--- src/rtl/dmem_responder.sv ---
// dmem_responder: stallable data-memory target for the core's dmem port.
// Accepts one load/store at a time on a valid/ready request channel and
// returns a completion on a valid/ready response channel after WAIT_STATES
// wait cycles. The RAM is word-organised with per-byte store enables.
//
// Build option: define DMEM_ERR_CHECK_EN to flag misaligned and
// out-of-range addresses on rsp_err (such requests do not touch memory).
// Without it rsp_err is tied low, addr[1:0] is ignored and the word index
// wraps modulo 2**DEPTH_LOG2.
module dmem_responder #(
  parameter int WIDTH       = 32,
  parameter int DEPTH_LOG2  = 6,
  parameter int WAIT_STATES = 2
) (
  input  logic               clk,
  input  logic               reset,
  input  logic               req_valid,
  output logic               req_ready,
  input  logic               req_write,
  input  logic [WIDTH-1:0]   req_addr,
  input  logic [WIDTH-1:0]   req_wdata,
  input  logic [WIDTH/8-1:0] req_be,
  output logic               rsp_valid,
  input  logic               rsp_ready,
  output logic [WIDTH-1:0]   rsp_rdata,
  output logic               rsp_err,
  output logic               busy
);

  localparam int NB    = WIDTH / 8;
  localparam int DEPTH = 1 << DEPTH_LOG2;
  localparam logic [3:0] WS_CNT = 4'(WAIT_STATES);

  typedef enum logic [1:0] {
    S_IDLE = 2'd0,
    S_WAIT = 2'd1,
    S_RESP = 2'd2
  } state_e;

  state_e             state_q, state_d;
  logic [3:0]         cnt_q, cnt_d;
  logic               write_q, write_d;
  logic [WIDTH-1:0]   addr_q, addr_d;
  logic [WIDTH-1:0]   wdata_q, wdata_d;
  logic [NB-1:0]      be_q, be_d;
  logic [WIDTH-1:0]   rsp_rdata_q, rsp_rdata_d;
  logic               rsp_err_q, rsp_err_d;

  logic [WIDTH-1:0]   mem [DEPTH];

  // Request fields seen by the memory access. With zero wait states the
  // access happens on the accept edge itself, so the live inputs are used
  // while in IDLE and the latched copy otherwise.
  logic               acc_write;
  logic [WIDTH-1:0]   acc_addr;
  logic [WIDTH-1:0]   acc_wdata;
  logic [NB-1:0]      acc_be;
  logic               acc_err;
  logic [DEPTH_LOG2-1:0] acc_idx;
  logic               enter_resp;
  logic               mem_we;

  assign acc_write = (state_q == S_IDLE) ? req_write : write_q;
  assign acc_addr  = (state_q == S_IDLE) ? req_addr  : addr_q;
  assign acc_wdata = (state_q == S_IDLE) ? req_wdata : wdata_q;
  assign acc_be    = (state_q == S_IDLE) ? req_be    : be_q;
  assign acc_idx   = acc_addr[DEPTH_LOG2+1:2];

`ifdef DMEM_ERR_CHECK_EN
  assign acc_err = (acc_addr[1:0] != 2'b00) ||
                   (acc_addr[WIDTH-1:DEPTH_LOG2+2] != '0);
`else
  // Alignment and upper address bits are deliberately ignored here.
  logic unused_addr_bits;
  assign unused_addr_bits = ^{acc_addr[WIDTH-1:DEPTH_LOG2+2], acc_addr[1:0]};
  assign acc_err = 1'b0;
`endif

  // Next-state, request capture and response-register logic.
  always_comb begin
    // NOTE: every signal gets a default first so no path leaves it unassigned (no latch).
    state_d     = state_q;
    cnt_d       = cnt_q;
    write_d     = write_q;
    addr_d      = addr_q;
    wdata_d     = wdata_q;
    be_d        = be_q;
    rsp_rdata_d = rsp_rdata_q;
    rsp_err_d   = rsp_err_q;

    case (state_q)
      S_IDLE: begin
        if (req_valid) begin
          write_d = req_write;
          addr_d  = req_addr;
          wdata_d = req_wdata;
          be_d    = req_be;
          cnt_d   = WS_CNT;
          state_d = (WS_CNT != 4'd0) ? S_WAIT : S_RESP;
        end
      end
      S_WAIT: begin
        cnt_d = cnt_q - 4'd1;
        if (cnt_q <= 4'd1) state_d = S_RESP;
      end
      S_RESP: begin
        if (rsp_ready) begin
          state_d     = S_IDLE;
          rsp_rdata_d = '0;
          rsp_err_d   = 1'b0;
        end
      end
      default: state_d = S_IDLE;
    endcase

    // The single memory access happens on the edge that enters RESP.
    enter_resp = (state_d == S_RESP) && (state_q != S_RESP);
    mem_we     = enter_resp && acc_write && !acc_err;
    if (enter_resp) begin
      rsp_err_d   = acc_err;
      rsp_rdata_d = (!acc_write && !acc_err) ? mem[acc_idx] : '0;
    end
  end

  // State and response registers with synchronous reset.
  always_ff @(posedge clk) begin
    if (reset) begin
      state_q     <= S_IDLE;
      cnt_q       <= '0;
      write_q     <= 1'b0;
      addr_q      <= '0;
      wdata_q     <= '0;
      be_q        <= '0;
      rsp_rdata_q <= '0;
      rsp_err_q   <= 1'b0;
    end else begin
      // NOTE: non-blocking assignments so every register samples pre-edge values.
      state_q     <= state_d;
      cnt_q       <= cnt_d;
      write_q     <= write_d;
      addr_q      <= addr_d;
      wdata_q     <= wdata_d;
      be_q        <= be_d;
      rsp_rdata_q <= rsp_rdata_d;
      rsp_err_q   <= rsp_err_d;
    end
  end

  // Byte-masked RAM write; a reset edge suppresses any pending store.
  always_ff @(posedge clk) begin
    // NOTE: the RAM array has no reset so it can map onto memory macros.
    if (!reset && mem_we) begin
      for (int b = 0; b < NB; b++) begin
        if (acc_be[b]) mem[acc_idx][b*8 +: 8] <= acc_wdata[b*8 +: 8];
      end
    end
  end

  assign req_ready = (state_q == S_IDLE);
  assign rsp_valid = (state_q == S_RESP);
  assign busy      = (state_q != S_IDLE);
  assign rsp_rdata = rsp_rdata_q;
  assign rsp_err   = rsp_err_q;

endmodule

--- config.mk ---
export PLATFORM = ihp-sg13g2
export DESIGN_NAME = dmem_responder
export DESIGN_NICKNAME = d
export VERILOG_FILES = /design/src/rtl/dmem_responder.sv
export SDC_FILE = /design/constraint.sdc
export NUM_CORES = 2
export LEC_CHECK = 0
export BUFFER_PORTS_ARGS = -buffer_cell sg13g2_buf_1
export CELL_PAD_IN_SITES_DETAIL_PLACEMENT = 1
export CELL_PAD_IN_SITES_GLOBAL_PLACEMENT = 1
export CORE_MARGIN = 22
export CORE_UTILIZATION = 51
export CTS_CLUSTER_SIZE = 8
export DETAILED_ROUTE_END_ITERATION = 6
export GPL_TIMING_DRIVEN = 0
export PLACE_DENSITY = 0.83
export RECOVER_POWER = 25
export SLEW_MARGIN = 20
export SYNTH_ARGS = -nofsm -noshare
export SYNTH_HDL_FRONTEND = slang
export SYNTH_SLANG_ARGS = --single-unit
--- constraint.sdc ---
create_clock -name clk -period 2 [get_ports clk]
set_input_delay 0.2 -clock clk [delete_from_list [all_inputs] [get_ports clk]]
set_output_delay 0.2 -clock clk [all_outputs]
set_load 0.02 [all_outputs]
Word-level counts from Yosys, hierarchy flattened
Memories as Yosys holds them, arrays and structs flattened.
Index checks and enable logic that the tools add are counted.

word-level totals
  register bits after elaboration = 83
  bits in latches = 0
  memory bits (writable) = 2048
  memory bits (read-only) = 0
  output and inout bits = 36
  word-level logic and storage cells = 53
  memories = 1

memory list
  memory  depth  bits a word  read ports  clocked after Yosys merged registers in  write ports  line  RTL
  mem     64     32           1           0                                        1            49    logic [WIDTH-1:0] mem [DEPTH];

cells by class
  add/sub/neg operators = 1
  multipliers = 0
  div/mod/pow operators = 0
  $lt $le $gt $ge = 1
  equal/unequal tests = 5
  shift-type cells = 0
  multiplexer cells = 26
  bitwise gates (word level) = 0
  reductions and logical operators = 12

operator list
  kind                 number
  $mux 32              5
  $mux 1               13
  $mux 4               2
  $mux 8               1
  $pmux 4 s2           1
  $reduce_bool 2->1    4
  $mux 2               3
  $pmux 2 s3           1
  $reduce_and 2->1     3
  $eq 2x2->1 const B   2
  $le 4x1->1 const B   1
  $ne 2x2->1 const B   2
  $sub 4x1->4 const B  1
  $logic_and 1x1->1    3
  $eq 2x1->1 const B   1
  $logic_not 2->1      1
  $logic_not 1->1      1

Depth between registers and ports, before layout
  word-level depth = 9
  depth in mapped cells = 17
  mapped depth without buffers = 9

Worst setup path before layout
Ideal clock, no wire load.

  path kind = reg-to-reg
  from = register state_q[1]
  to = register rsp_rdata_q[27] (netlist: rsp_rdata[27])
  data arrival time = 1.594 ns
  required time = 1.881 ns
  setup slack = 0.287 ns
  cell stages (with the launch flop) = 16
  cells stage by stage = dfrbpq_1 -> buf_8 -> nor2_2 -> buf_8 -> inv_2 -> buf_8 -> o21ai_1 -> buf_4 -> buf_8 -> buf_4 -> mux2_1 -> a22oi_1 -> nand2_1 -> a221oi_1 -> nand4_1 -> a21o_1

on the way
  longest elaborated chain between the ends = 6
  elaborated cells between the ends (all ways) = 18
  classes of those cells = eq/ne: 4; mux: 8; reduce/logical: 5; memory: 1

RTL lines
  element                                                                line  RTL
  from (decl)                                                            40    state_e state_q, state_d;
  from (signal assigned)                                                 138   state_q <= state_d;
  parallel branches: the longest is 6 deep, another holds $mem_v2 64x32  --
  to (signal assigned)                                                   144   rsp_rdata_q <= rsp_rdata_d;
  to (decl)                                                              46    logic [WIDTH-1:0] rsp_rdata_q, rsp_rdata_d;

Parallel ways; which one is timed is not known.
A chain may end at the register's enable or synchronous reset.

Worst setup path in the final report
  from = register addr_q[2]
  to = memory mem[9][6]

on the way
  longest elaborated chain between the ends = 1

RTL lines
  element                 line  RTL
  from (decl)             43    logic [WIDTH-1:0] addr_q, addr_d;
  from (signal assigned)  141   addr_q <= addr_d;
  $mux 8                  64    assign acc_addr = (state_q == S_IDLE) ? req_addr : addr_q;
  to (decl)               49

No other way between the ends.

==> results.json <==
{
  "status": "complete, but fails checks",
  "violations": "fanout limit, setup timing",
  "power_mw": 124,
  "grt-ovfl-total": 0,
  "insertion_delay_ns": 0.51,
  "clock_sinks": 2129,
  "grt_max_degree": 17,
  "r2r_start": "addr_q[2]",
  "h-tree-depth": 6,
  "route.vias.total": 119000,
  "root_buffer": "buf_16",
  "yosys_warnings": 1,
  "initial_core_util": 0.511,
  "whs_ns": 0.270,
  "ys_ff_latch": 2129,
  "grt_pass1_vias": 97000,
  "yosysSeqAreaShare": 0.551,
  "reg2regPathDepth": 17,
  "report.final.slew_viol_count": 0,
  "finalSetupTns_ns": -1184.08,
  "cts_buffers": 348,
  "die_h_microns": 653,
  "track_usage": 0.275,
  "hold_path_end": "wdata_q[20]",
  "synth.distinct_cells": 37,
  "r2r-end": "mem[9][6]",
  "taps": 0,
  "rsz0062_at_grt": "true",
  "netlist.area_leader.share": 0.551,
  "holdPathStages": 4,
  "fillers": 21600,
  "fin_crit_sh": 1.57,
  "crit_fanout": 8,
  "period_needed_ns": 3.14,
  "die_x_microns": 653,
  "syn-mean-instance-area_sq_um": 18.8,
  "drt_iter0_markers": 21300,
  "setup_slack_ns": -1.14,
  "drv_fanout": 37,
  "ir_drop_uv": 13900,
  "slew-limit-headroom": 0.603,
  "io_pins": 109,
  "first_pass_iters": 7,
  "antenna_found_initial": 37,
  "port_buffers": 75,
  "drcViolationCount": 0,
  "setup_viol": 2118,
  "dieArea_sq_um": 427000,
  "synth_area_leaders": "dfrbpq_1 55%, a21oi_1 9.5%, mux2_1 7.6%",
  "synth_cells": 10000,
  "cp-end-kind": "flip-flop",
  "power_per_cell_area_nw_per_um2": 504,
  "yosysMostFrequentCell": "dfrbpq_1",
  "holdCritStartpoint": "req_wdata[20]",
  "vias_per_cell": 8.57,
  "yosysTopAreaCell": "dfrbpq_1",
  "r2r_slack_ns": -1.14,
  "path_clk_slew_ns": 0.03,
  "hpwl_microns": 696000,
  "drive_above_1_share": 0.173,
  "finalClockSkew_ns": 0.0416,
  "cp.arrival_ns": 3.47,
  "netlist_top_cells_count": "2129 x dfrbpq_1, 1986 x a21oi_1, 1813 x nor2_1",
  "wl_microns": 1060000,
  "ant_nets": 0,
  "tightest_slew_ns": 0.996,
  "place_ws_ns": -3.60,
  "final_nets": 13900,
  "max_cap_viol_count": 0,
  "hold_path_class": "in -> reg",
  "clock.fmax_ghz": 0.318,
  "cts_tree": "built",
  "criticalPathCategory": "reg -> reg",
  "cp-start-kind": "flip-flop",
  "routabilityCongestion": 0.616,
  "rows": 161,
  "worstPathRequired_ns": 2.33,
  "areaGrowthSynthToFinish_pct": 30.3,
  "synth-main-ff-cell": "dfrbpq_1",
  "syn_area_sq_um": 189000,
  "p_leak_nw": 8410,
  "clockBufferDepth": 4,
  "hold_viol_final": 0,
  "wl_per_cell_microns": 76.4,
  "grt_pass1_wl_microns": 1200000,
  "core_sq_um": 371000
}
==> cells by family after synthesis <==
group / after synthesis / synth area share
AOI/OAI and AO/OA: 2993 / 0.152
buffers and inverters: 1188 / 0.0950
DFF: 2129 / 0.551
muxes: 793 / 0.0760
other: 2 / 0.0000767
and+or+nand+nor: 2943 / 0.126
==> state kept, by name, summed over array words and instances (netlist names) <==
| name | count |
|---|---|
| mem | 2048 |
| be_q | 4 |
| cnt_q | 4 |
| addr_q | 6 |
| state_q | 2 |
| wdata_q | 32 |
| rsp_rdata | 32 |
| write_q | 1 |
==> power by group <==
part	internal [mW]	switching [mW]
sequential	59.0	0.469
combinational	6.22	14.6
clock	27.8	16.3
==> placed cells by master, fill, tap and decap left out, types with 4 or more instances in the layout <==
| master | netlist | final |
|---|---|---|
| and3_1 | 16 | 13 |
| nand4_1 | 28 | 28 |
| a21oi_1 | 1986 | 1913 |
| nor4_2 | 2 | 9 |
| and2_1 | 64 | 62 |
| buf_4 | 329 | 408 |
| buf_2 | 295 | 401 |
| mux2_2 | 1 | 6 |
| or2_1 | 6 | 6 |
| buf_16 | 5 | 633 |
| nor3_2 | 168 | 184 |
| buf_8 | 383 | 605 |
| nor2b_1 | 25 | 23 |
| o21ai_1 | 307 | 307 |
| a221oi_1 | 69 | 69 |
| and4_2 | 0 | 11 |
| and4_1 | 20 | 9 |
| a21oi_2 | 3 | 76 |
| nor2_1 | 1813 | 1803 |
| a21o_1 | 19 | 17 |
| tiehi | 1 | 2129 |
| nor3_1 | 74 | 58 |
| nand2_2 | 6 | 30 |
| inv_1 | 9 | 10 |
| nand3_1 | 130 | 130 |
| nand2b_1 | 17 | 16 |
| mux2_1 | 792 | 787 |
| nor2_2 | 3 | 13 |
| dfrbpq_1 | 2129 | 2127 |
| nand2_1 | 554 | 530 |
| dlygate4sd3_1 | 0 | 43 |
| antennanp | 0 | 102 |
| buf_1 | 164 | 724 |
| a22oi_1 | 609 | 609 |
| or4_1 | 4 | 4 |
==> worst max-delay path by stage <==
stage,from,endpoint,slack [ns],depth (start not counted)
floorplan,state_q[1],rsp_rdata[27],0.29,15
finish,addr_q[2],mem[9][6],-1.14,17
global placement,state_q[1],rsp_rdata[16],-1.08,13
detailed placement,req_addr[3],rsp_rdata[10],-3.60,19
CTS,state_q[1],rsp_rdata[15],-0.79,17
global route,state_q[0],mem[9][6],-1.06,18
==> critical path: stages (launching register included) <==
cell and delay (ns):
dfrbpq_1 0.18, buf_2 0.10, buf_2 0.12, buf_2 0.25, mux2_1 0.24, buf_8 0.14, buf_16 0.09, nand2_1 0.10
buf_8 0.15, buf_16 0.13, buf_4 0.14, buf_4 0.22, nor3_1 0.27, buf_4 0.24, buf_8 0.11, buf_1 0.21
nor2_1 0.08, a21oi_1 0.17
==> repair_timing <==
item / CTS / global route
hold buffers: 42 / 1
pin swaps: 152 / 134
resized for setup: 1298 / 578
setup buffers: 119 / 189
setup endpoints to repair: 2125 / 2124
endpoints found under the hold margin: 49 / 1
==> metal layers <==
layer / vias up / routed length (microns) / track usage
Metal3: 15600 / 377000 / 0.417
Metal2: 56700 / 358000 / 0.541
Metal4: 4831 / 256000 / 0.139
Metal1: 42100 / - / -
Metal5: - / 71700 / 0.0246
==> through the flow <==
stage	instance area [sq um]	std cells	util
after floorplan	205000	12200	-
after global placement	205000	12300	0.554
after detailed placement	211000	13100	0.570
after CTS	239000	13600	0.645
after global routing	246000	13900	0.665
final	247000	13900	0.666
==> final cells by class <==
type	instances	area (sq um)	area share
Clock buffer	382	17300	0.0702
Clock inverter	1	5.44	0.0000221
Buffer	1166	21200	0.0861
Inverter	12	78.0	0.000316
Sequential cell	2129	104000	0.423
Tie cell	2130	15500	0.0627
Antenna cell	102	555	0.00225
Timing Repair Buffer	1266	19900	0.0808
Multi-Input combinational cell	6729	67800	0.275
No activity file was read; power rests on OpenSTA's default activity.
